<file path="src/rtl/scarv_soc_pkg.sv">
// rtl/scarv_soc_pkg.sv - shared SoC memory-interface widths and payload types
package scarv_soc_pkg;

    localparam int SOC_ADDR_W = 32;
    localparam int SOC_DATA_W = 32;
    localparam int SOC_STRB_W = 4;

    typedef struct packed {
        logic                  wen;
        logic [SOC_STRB_W-1:0] strb;
        logic [SOC_ADDR_W-1:0] addr;
        logic [SOC_DATA_W-1:0] wdata;
    } memif_req_t;

    typedef struct packed {
        logic [SOC_DATA_W-1:0] rdata;
        logic                  error;
    } memif_rsp_t;

endpackage

</file>
<file path="src/rtl/scarv_soc_memif_arb_fifo.sv">
// rtl/scarv_soc_memif_arb_fifo.sv - in-order FIFO of requester IDs for response routing
module scarv_soc_memif_arb_fifo
    import scarv_soc_pkg::*;
#(
    parameter int DEPTH = 4,
    parameter int W     = 1
) (
    input  logic                   f_clk,
    input  logic                   g_reset,
    input  logic                   push_i,
    input  logic [W-1:0]           push_id_i,
    input  logic                   pop_i,
    output logic                   full_o,
    output logic                   empty_o,
    output logic [W-1:0]           head_o,
    output logic [$clog2(DEPTH):0] count_o
);

    localparam int PW = $clog2(DEPTH);
    localparam logic [PW:0] FULL_CNT = (PW+1)'(DEPTH);

    logic [W-1:0]  mem_q [DEPTH];
    logic [PW-1:0] wr_ptr_q, wr_ptr_d;
    logic [PW-1:0] rd_ptr_q, rd_ptr_d;
    logic [PW:0]   count_q, count_d;
    logic          do_push, do_pop;

    assign full_o  = (count_q == FULL_CNT);
    assign empty_o = (count_q == '0);
    assign head_o  = mem_q[rd_ptr_q];
    assign count_o = count_q;

    assign do_push = push_i & ~full_o;
    assign do_pop  = pop_i & ~empty_o;

    // Pointer and occupancy next state; pointers wrap naturally at DEPTH.
    always_comb begin
        wr_ptr_d = wr_ptr_q;
        rd_ptr_d = rd_ptr_q;
        count_d  = count_q;
        if (do_push) begin
            wr_ptr_d = wr_ptr_q + 1'b1;
        end
        if (do_pop) begin
            rd_ptr_d = rd_ptr_q + 1'b1;
        end
        case ({do_push, do_pop})
            2'b10:   count_d = count_q + 1'b1;
            2'b01:   count_d = count_q - 1'b1;
            default: count_d = count_q;
        endcase
    end

    // Pointer and occupancy registers.
    always_ff @(posedge f_clk) begin
        if (g_reset) begin
            wr_ptr_q <= '0;
            rd_ptr_q <= '0;
            count_q  <= '0;
        end else begin
            wr_ptr_q <= wr_ptr_d;
            rd_ptr_q <= rd_ptr_d;
            count_q  <= count_d;
        end
    end

    // ID storage; contents are only observed while non-empty so no reset needed.
    always_ff @(posedge f_clk) begin
        if (do_push) begin
            mem_q[wr_ptr_q] <= push_id_i;
        end
    end

endmodule

</file>
<file path="src/rtl/scarv_soc_memif_arbiter.sv">
// rtl/scarv_soc_memif_arbiter.sv - round-robin sharing of one SoC memory port between NREQ masters
module scarv_soc_memif_arbiter
    import scarv_soc_pkg::*;
#(
    parameter int NREQ     = 2,
    parameter int OUTSTAND = 4
) (
    input  logic                       f_clk,
    input  logic                       g_reset,
    input  logic [NREQ-1:0]            s_req,
    output logic [NREQ-1:0]            s_gnt,
    input  logic [NREQ-1:0]            s_wen,
    input  logic [SOC_STRB_W*NREQ-1:0] s_strb,
    input  logic [SOC_ADDR_W*NREQ-1:0] s_addr,
    input  logic [SOC_DATA_W*NREQ-1:0] s_wdata,
    output logic [NREQ-1:0]            s_recv,
    input  logic [NREQ-1:0]            s_ack,
    output logic [SOC_DATA_W-1:0]      s_rdata,
    output logic                       s_error,
    output logic                       m_req,
    input  logic                       m_gnt,
    output logic                       m_wen,
    output logic [SOC_STRB_W-1:0]      m_strb,
    output logic [SOC_ADDR_W-1:0]      m_addr,
    output logic [SOC_DATA_W-1:0]      m_wdata,
    input  logic                       m_recv,
    output logic                       m_ack,
    input  logic [SOC_DATA_W-1:0]      m_rdata,
    input  logic                       m_error,
    output logic                       err_orphan
);

    localparam int IDW = $clog2(NREQ);
    localparam int CW  = $clog2(OUTSTAND) + 1;
    localparam logic [CW-1:0] FULL_CNT = CW'(OUTSTAND);

    memif_req_t     req_arr [NREQ];
    memif_req_t     sel_req;
    memif_rsp_t     rsp;

    logic [IDW-1:0] rr_ptr_q, rr_ptr_d;
    logic           lock_q, lock_d;
    logic [IDW-1:0] lock_id_q, lock_id_d;
    logic           err_orphan_q, err_orphan_d;

    logic [IDW-1:0] rr_sel, cand, sel;
    logic           rr_found;
    logic           active, accept;

    logic           fifo_full, fifo_empty, fifo_pop;
    logic [IDW-1:0] fifo_head;
    logic [CW-1:0]  fifo_count;

    for (genvar i = 0; i < NREQ; i++) begin : g_unpack
        assign req_arr[i] = '{
            wen:   s_wen[i],
            strb:  s_strb[SOC_STRB_W*i +: SOC_STRB_W],
            addr:  s_addr[SOC_ADDR_W*i +: SOC_ADDR_W],
            wdata: s_wdata[SOC_DATA_W*i +: SOC_DATA_W]
        };
    end

    // Handshake outputs are forced low while reset is held, even mid-burst.
    assign active = ~g_reset;

    // First requester at or above rr_ptr, wrapping modulo NREQ.
    always_comb begin
        rr_sel   = rr_ptr_q;
        rr_found = 1'b0;
        cand     = '0;
        for (int k = 0; k < NREQ; k++) begin
            cand = IDW'((int'(rr_ptr_q) + k) % NREQ);
            if (!rr_found && s_req[cand]) begin
                rr_found = 1'b1;
                rr_sel   = cand;
            end
        end
    end

    // A stalled downstream request keeps its requester until accepted.
    assign sel     = lock_q ? lock_id_q : rr_sel;
    assign sel_req = req_arr[sel];

    assign m_req   = active & (|s_req) & ~fifo_full;
    assign m_wen   = sel_req.wen;
    assign m_strb  = sel_req.strb;
    assign m_addr  = sel_req.addr;
    assign m_wdata = sel_req.wdata;
    assign accept  = m_req & m_gnt;
    assign s_gnt   = accept ? (NREQ'(1) << sel) : '0;

    // Responses go to whoever was accepted earliest and is still unanswered.
    assign rsp      = '{rdata: m_rdata, error: m_error};
    assign s_rdata  = rsp.rdata;
    assign s_error  = rsp.error;
    assign s_recv   = (active & m_recv & ~fifo_empty) ? (NREQ'(1) << fifo_head) : '0;
    assign m_ack    = active & ~fifo_empty & s_ack[fifo_head];
    assign fifo_pop = m_recv & m_ack;

    assign err_orphan = err_orphan_q;

    // Round-robin pointer, lock and orphan-flag next state.
    always_comb begin
        rr_ptr_d     = rr_ptr_q;
        lock_d       = lock_q;
        lock_id_d    = lock_id_q;
        err_orphan_d = err_orphan_q | (m_recv & fifo_empty);
        if (accept) begin
            lock_d   = 1'b0;
            rr_ptr_d = IDW'((int'(sel) + 1) % NREQ);
        end else if (m_req && (fifo_count != FULL_CNT)) begin
            lock_d    = 1'b1;
            lock_id_d = sel;
        end
    end

    // Arbitration state registers.
    always_ff @(posedge f_clk) begin
        if (g_reset) begin
            rr_ptr_q     <= '0;
            lock_q       <= 1'b0;
            lock_id_q    <= '0;
            err_orphan_q <= 1'b0;
        end else begin
            rr_ptr_q     <= rr_ptr_d;
            lock_q       <= lock_d;
            lock_id_q    <= lock_id_d;
            err_orphan_q <= err_orphan_d;
        end
    end

    scarv_soc_memif_arb_fifo #(
        .DEPTH (OUTSTAND),
        .W     (IDW)
    ) u_id_fifo (
        .f_clk     (f_clk),
        .g_reset   (g_reset),
        .push_i    (accept),
        .push_id_i (sel),
        .pop_i     (fifo_pop),
        .full_o    (fifo_full),
        .empty_o   (fifo_empty),
        .head_o    (fifo_head),
        .count_o   (fifo_count)
    );

endmodule

</file>
<file path="config.mk">
export PLATFORM = asap7
export DESIGN_NAME = scarv_soc_memif_arbiter
export DESIGN_NICKNAME = d
export VERILOG_FILES = /design/src/rtl/scarv_soc_pkg.sv /design/src/rtl/scarv_soc_memif_arb_fifo.sv /design/src/rtl/scarv_soc_memif_arbiter.sv
export SDC_FILE = /design/constraint.sdc
export NUM_CORES = 1
export LEC_CHECK = 0
export BUFFER_PORTS_ARGS = -buffer_cell BUFx2_ASAP7_75t_R
export CORE_ASPECT_RATIO = 1.25
export CORE_MARGIN = 1.5
export CORE_UTILIZATION = 32
export CORNER = BC
export DETAILED_ROUTE_END_ITERATION = 10
export PLACE_DENSITY = 0.8
export SETUP_SLACK_MARGIN = 2.0
export SLEW_MARGIN = 20
export SYNTH_ARGS = -nofsm -noshare
export SYNTH_HDL_FRONTEND = slang
export SYNTH_SLANG_ARGS = --single-unit
</file>
<file path="constraint.sdc">
# times in ps, capacitances in fF
create_clock -name f_clk -period 200 [get_ports f_clk]
set_clock_uncertainty 5 [all_clocks]
set_input_delay 30 -clock f_clk [delete_from_list [all_inputs] [get_ports f_clk]]
set_output_delay 30 -clock f_clk [all_outputs]
set_load 2 [all_outputs]
</file>
==> results of run 1 <==
power breakdown:
group | internal, mW | switching (mW) | leakage, nW
clock network | 0.0540 | 0.0428 | 0.359
registers | 0.159 | 0.0148 | 2.74
logic | 0.378 | 0.269 | 31.8
total | 0.591 | 0.326 | 34.9
area by class of cell:
| class | count | area, um2 |
|---|---|---|
| clock buffer | 4 | 0.452 |
| fill | 495 | 39.5 |
| inverter | 14 | 0.627 |
| multi-input combinational | 213 | 21.3 |
| sequential | 17 | 4.97 |
| tap | 78 | 2.27 |
| timing repair buffer | 256 | 20.7 |
kinds of logic (layout without fill, tap and decap cells):
family,Yosys count,after routing,share of synthesized area
xor gates and xnor gates,4,4,0.0223
AOI/OAI and AO/OA,93,93,0.298
and+or+nand+nor,115,115,0.358
buffers and inverters,65,274,0.150
DFF,17,17,0.168
adders and majority gates,1,1,0.00445
worst min-delay path, cell delays in order:
cell and delay, ps:
BUFx2 13, BUFx3 13, AOI21x1 5
through the flow:
| step | cell area (um2) | TNS, ps | std cells |
|---|---|---|---|
| after floorplan | 29.5 | 0 | 295 |
| after global placement | 45.9 | 0 | 560 |
| after detailed placement | 45.9 | -2.94 | 560 |
| after CTS | 48.6 | -1956 | 574 |
| after global routing | 50.3 | -2876 | 582 |
| final | 50.3 | -2279 | 582 |
routing by layer:
metal  routed length (um)  up-vias
M4                    234      134
M1                      -     1371
M3                    498      335
M2                    418     1687
M5                    123       20
M7                      0        -
M6                      7        0
path summary, 6_finish.rpt:
check	from	to	slack [ps]	cells after the start
worst max-delay path	lock_q	m_strb[3]	-35	9
worst min-delay path	g_reset	u_id_fifo.wr_ptr_q[0]	10	3
worst max register to register	flip-flop	u_id_fifo.count_o[1]	-15	9
worst min register to register	rr_ptr_q	rr_ptr_q	36	1
layout by cell type (no fill, tap or decap), types with 2 or more instances in the layout:
cell	count
AOI21x1	3
AND4x1	5
BUFx4f	2
BUFx2	195
OR4x2	2
AND3x1	7
OA211x2	3
DFFHQNx1	16
AO21x2	4
AO211x2	2
NOR2x1	3
OR4x1	2
AO21x1	78
INVx1	13
BUFx3	47
AND2x4	15
NAND2x2	2
BUFx6f	12
AND2x2	64
XNOR2x2	2
NAND2x1	9
repair_timing:
item | in CTS | in global routing
resized for setup | 34 | 35
setup buffers | 9 | 7
gates cloned | 1 | 3
setup endpoints to repair | 77 | 79
pin swaps | 10 | 9
==> qor.txt, run 1 <==
status: finished with violations
violated checks: negative setup slack
hold_buf cts: 0
Mapped Nets: 474
Total Routing Usage GR: 0.0889
share of cells above drive strength 1: 0.718
DRT Pass-1 Iters: 4
largest net degree at the start of global routing: 38
htree depth: 1
# diodes: 0
final hold vios: 0
M4 Use GR: 0.0673
1st-iter DRT viols: 60
Final #Nets: 684
fin util: 0.560
Yosys reg bits: 17
RSZ-0062 raised after global routing: yes
grt M3 use: 0.147
WP data arrival: 200 ps
nature of the critical path startpoint: flip-flop
Worst Slack Setup Final: -34.7 ps
Final Max Tran Viols: 0
number of max-cap violations: 0
FMAX: 4260 MHz
grt peak-use layer: M2
GPL Wtd Cong: 0.535
CTS Buf Count: 3
synth top area cells: AO21x1 (24%), AND2x2 (23%), DFFHQNx1 (17%), BUFx2 (12%), NAND2x1 (3.0%)
DR WL/cell: 2.20 um
worst slack, placed: -1.16 ps
via count: 3547
CP required: 165 ps
Worst-path clk slew: 23 ps
grt ovf: 0
Post-Synthesis Cell Area: 29.5 um2
CP bufs+invs: 5
CP Capture Type: output port
Ports: 288
synth cell count leaders: AO21x1 (81), AND2x2 (78), BUFx2 (50)
Overall Power: 0.917 mW
Die Wd: 11.6 um
CP Class: reg2out
crit-path max FO: 6
main flop type after synthesis: DFFHQNx1
critical path's slowest cell: DFFHQNx1
Clock Tree Root: BUFx2
area of the die: 159 um2
antenna-violating nets left: 0
Async SR Flop Fraction: 0
Period minus WS final: 235 ps
Synth area leader: AO21x1
Synth warnings: 1
crit-path leading delay family: buffers and inverters
Post-Route WL: 1280 um
LEAKAGE: 34.9 nW
first-pass GRT wire length: 1830 um
Worst slew margin: 0.859
CTS tree: done
most used cell, CP: BUFx6f
sequential fraction of the synthesis area: 0.168
Die Span Y: 13.7 um
worst-margin pin slew: 45.0 ps
Max Buffers Root-to-Sink: 2
clock sinks: 17
cells along the critical path: INVx1 > AND2x2 > AOI21x1 > BUFx6f > BUFx6f > BUFx6f > AND2x4 > AO21x1 > BUFx3
min-delay worst type: in2reg
PwrDens: 18200 nW/um2
most instantiated library cell after synthesis: AO21x1
unique cell type count in the Yosys netlist: 31
# DRC: 0
final setup violating endpoints: 77
Clk Latency, worst-skew pair: 34 ps
M2 usage: 0.175
final worst path period share: 1.17
synthesized netlist cell count: 295
IO buf count: 221
vias in the first global route: 3363
Rows: 39
Core Footprint: 89.8 um2
Syn Area/Cell: 0.0999 um2
share of the synthesized area in the top cell type: 0.240
worst vdd ir: 5010 uV
max incr delay on CP: 41 ps
hold slack: 9.56 ps
initial core utilization: 0.328
Area Growth Syn to Fin: 70.7%
DP Wirelength: 1090 um
Via-to-Cell Ratio: 6.09
Power figures use the tool's default switching activity.
==> run 2: changes to the inputs <==
PLACE_DENSITY = not set   (was 0.8)
PLACE_DENSITY_LB_ADDON = 0.08   (was not set)
==> qor.txt, run 2 (synthesized netlist as in run 1, its figures left out) <==
Total Routing Usage GR: 0.0876
min-delay worst type: in2reg
final hold vios: 0
worst vdd ir: 5100 uV
Post-Route WL: 1250 um
Max Buffers Root-to-Sink: 2
nature of the critical path startpoint: flip-flop
Hold Startpoint: g_reset
CP Class: reg2out
CTS tree: done
via count: 3475
GPL Wtd Cong: 0.552
clock sinks: 17
Worst slew margin: 0.859
LEAKAGE: 35.6 nW
vias in the first global route: 3279
Setup TNS Final: -2000 ps
largest net degree at the start of global routing: 40
Overall Power: 0.914 mW
# diodes: 0
filler cell count: 524
Final #Nets: 685
1st-iter DRT viols: 53
final setup violating endpoints: 79
crit-path max FO: 10
area of the die: 159 um2
CTS Buf Count: 3
Hold Crit Endpoint: u_id_fifo.wr_ptr_q[0]
most common cell after layout, fill and taps aside: BUFx2
Ports: 288
PwrDens: 18000 nW/um2
violated checks: negative setup slack
wire length on M2: 392 um
share of cells above drive strength 1: 0.717
Clock Tree Root: BUFx2
CP Capture Type: output port
FMAX: 4330 MHz
Die Wd: 11.6 um
number of max-cap violations: 0
DP Wirelength: 1060 um
first-pass GRT wire length: 1790 um
most frequent cells in the layout: BUFx2 (161), BUFx3 (82), AO21x1 (79)
Final Max Tran Viols: 0
IO buf count: 221
initial core utilization: 0.328
Worst-path clk slew: 22 ps
Via-to-Cell Ratio: 5.96
Die Span Y: 13.7 um
Clk Latency, worst-skew pair: 33 ps
final worst path period share: 1.15
WP data arrival: 196 ps
Area Growth Syn to Fin: 72.4%
grt ovf: 0
Period minus WS final: 231 ps
M4 wire length: 207 um
RSZ-0062 raised after global routing: yes
reg2reg end: u_id_fifo.count_o[1]
status: finished with violations
worst-margin pin slew: 45.1 ps
worst reg2reg path depth: 9
antenna-violating nets left: 0
DRT Pass-1 Iters: 3
DR WL/cell: 2.14 um
WL M3: 508 um
htree depth: 1
CP required: 165 ps
Core Footprint: 89.8 um2
Rows: 39
R2R Setup Slk: -8 ps
cell count of the worst hold path: 3
Worst Slack Setup Final: -30.9 ps
# DRC: 0
hold_buf cts: 0
[run 2: layout make-up]
class,instances,area (um2),share of cell area
Clock buffer,4,0.452,0.00889
Inverter,14,0.627,0.0123
Multi-Input combinational cell,213,20.9,0.411
Sequential cell,17,4.97,0.0978
Tap cell,78,2.27,0.0448
Timing Repair Buffer,257,21.6,0.425
[run 2: routing by layer]
layer,share of wire,global-route usage
M4,0.17,0.0518
M6,0.0032,0.00505
M7,0,0
M2,0.31,0.168
M5,0.11,0.0545
M3,0.41,0.158
[run 2: where the power goes]
group	leakage (nW)	total (mW)	internal (mW)	switching, mW
sequential	2.74	0.173	0.159	0.0140
combinational	32.5	0.645	0.384	0.261
clock	0.359	0.0957	0.0540	0.0418
total	35.6	0.914	0.597	0.317
[run 2: stage by stage]
stage	util	instances	hold slack (ps)	cell area, um2	worst slack, ps
finish	0.566	583	11.2	50.8	-30.9
global route	0.566	583	10.2	50.8	-40.1
CTS	0.530	570	10.5	47.6	-33.4
detailed placement	0.508	559	34.9	45.7	-0.625
global placement	0.508	559	34.5	45.7	-0.487
floorplan	-	295	19.7	29.5	2.78
[run 2: worst max-delay path by stage]
stage                         start               endpoint  cells after the start
6_report                     lock_q              m_addr[4]                      8
5_1_grt                      lock_q              m_addr[4]                      8
4_1_cts                      lock_q              m_addr[1]                      7
3_5_place_dp   u_id_fifo.count_o[1]  u_id_fifo.rd_ptr_q[1]                      6
3_3_place_gp   u_id_fifo.count_o[1]   u_id_fifo.count_o[2]                      6
2_1_floorplan  u_id_fifo.count_o[1]              flip-flop                      6
[run 2: worst max-delay path, stage by stage (launching register included)]
cell and delay [ps]:
DFFHQNx1 41, INVx1 11, AND2x2 18, AOI21x1 10, BUFx6f 18, BUFx6f 16
AND2x2 15, AO21x1 15, BUFx2 15
[run 2: what timing repair did]
| action | in CTS | in global routing |
|---|---|---|
| setup endpoints to repair | 78 | 79 |
| setup buffers | 6 | 7 |
| cloned | 1 | 6 |
| pin swaps | 15 | 7 |
| gates resized for setup | 15 | 85 |
==> run 3: changes to the inputs <==
CTS_CLUSTER_SIZE = 28   (was not set)
SETUP_SLACK_MARGIN = 50.0   (was 2.0)
==> qor.txt, run 3 (synthesized netlist as in run 1, its figures left out) <==
Clock Tree Root: BUFx2
Post-Route WL: 1280 um
# DRC: 0
largest net degree at the start of global routing: 24
LEAKAGE: 40.8 nW
FMAX: 4330 MHz
number of max-cap violations: 0
Clk Latency, worst-skew pair: 34 ps
Total Routing Usage GR: 0.0910
Worst-path clk slew: 25 ps
M4 wire length: 183 um
cells along the critical path: INVx1 > AND2x2 > AOI21x1 > BUFx6f > BUFx6f > AND2x2 > AO21x1 > BUFx3
Final Max Tran Viols: 0
dpl cells: 559
nature of the critical path startpoint: flip-flop
htree depth: 1
initial core utilization: 0.328
max incr delay on CP: 41 ps
1st-iter DRT viols: 104
most frequent cells in the layout: BUFx2 (158), BUFx3 (88), AO21x1 (79)
Period minus WS final: 231 ps
worst slack, placed: 0.899 ps
# diodes: 0
GPL Wtd Cong: 0.557
Worst Slack Setup Final: -31.1 ps
Post-Layout Cell Count: 598
CP bufs+invs: 4
PwrDens: 18500 nW/um2
CP required: 165 ps
final setup violating endpoints: 79
DRT Pass-1 Iters: 2
final worst path period share: 1.16
CTS Buf Count: 3
most common cell after layout, fill and taps aside: BUFx2
hold slack: 10.2 ps
violated checks: negative setup slack
final hold vios: 0
crit-path max FO: 9
Die Span Y: 13.7 um
Worst slew margin: 0.813
DP Wirelength: 1040 um
crit-path leading delay family: buffers and inverters
Ports: 288
first-pass GRT wire length: 1880 um
Via-to-Cell Ratio: 6.07
share of cells above drive strength 1: 0.742
critical path's slowest cell: DFFHQNx1
Rows: 39
area of the die: 159 um2
Final #Nets: 700
antenna-violating nets left: 0
DR WL/cell: 2.14 um
vias in the first global route: 3480
WP data arrival: 196 ps
worst-margin pin slew: 59.7 ps
grt ovf: 0
wire length on M2: 404 um
worst vdd ir: 7710 uV
CTS tree: done
via count: 3631
RSZ-0062 raised after global routing: yes
top sig layer: M6
Max Buffers Root-to-Sink: 2
CP Class: reg2out
Core Footprint: 89.8 um2
CP Capture Type: output port
clock sinks: 17
IO buf count: 221
min-delay worst type: in2reg
status: finished with violations
Area Growth Syn to Fin: 85.6%
WL M3: 550 um
Die Wd: 11.6 um
[run 3: cell types whose count changed in the layout (fill, tap and decap cells not counted), sizes merged]
cell / before / now
BUF: 261 / 276
[run 3: metal layers]
metal,vias to the layer above,global-route usage
M1,1402,-
M2,1723,0.176
M3,313,0.170
M4,175,0.0453
M5,18,0.0555
M6,0,0.00350
M7,-,0
[run 3: cell type report]
class | instances | area [um2]
Multi-Input combinational cell | 213 | 22.6
Sequential cell | 17 | 5.00
Inverter | 14 | 0.627
Timing Repair Buffer | 272 | 23.6
Fill cell | 522 | 35.1
Clock buffer | 4 | 0.656
Tap cell | 78 | 2.27
[run 3: worst min-delay path, stage by stage]
cell,delay [ps]
BUFx2,13
BUFx2,14
AOI21x1,5
[run 3: path summary, 6_finish.rpt]
check / start / end / slack, ps / depth (start not counted)
setup / recovery: lock_q / m_wdata[31] / -31 / 8
hold / removal: g_reset / u_id_fifo.wr_ptr_q[0] / 10 / 3
setup reg to reg: flip-flop / u_id_fifo.count_o[1] / -16 / 9
hold reg to reg: rr_ptr_q / rr_ptr_q / 35 / 1
[run 3: where the power goes]
part	leakage, nW	total, mW	internal (mW)	switching [mW]
logic	37.3	0.705	0.426	0.279
clock network	0.587	0.133	0.0867	0.0460
registers	2.82	0.174	0.160	0.0146
total	40.8	1.01	0.672	0.340
[run 3: what timing repair did]
action                                 CTS  global route
hold buffers                             2             0
setup buffers                           21             7
setup endpoints to repair               90            91
pin swaps                               25            10
cloned                                   5             0
resized for setup                      127            15
endpoints found under the hold margin    1             0
[run 3: metrics by stage]
step | setup TNS, ps | util | power (mW) | cell area, um2
6_report | -2126 | 0.609 | 1.01 | 54.7
5_1_grt | -2736 | 0.609 | 1.05 | 54.7
4_1_cts | -2044 | 0.594 | 0.998 | 53.4
3_5_place_dp | 0 | 0.513 | 0.727 | 46.1
3_3_place_gp | 0 | 0.513 | 0.727 | 46.1
2_1_floorplan | 0 | - | 0.555 | 30.2
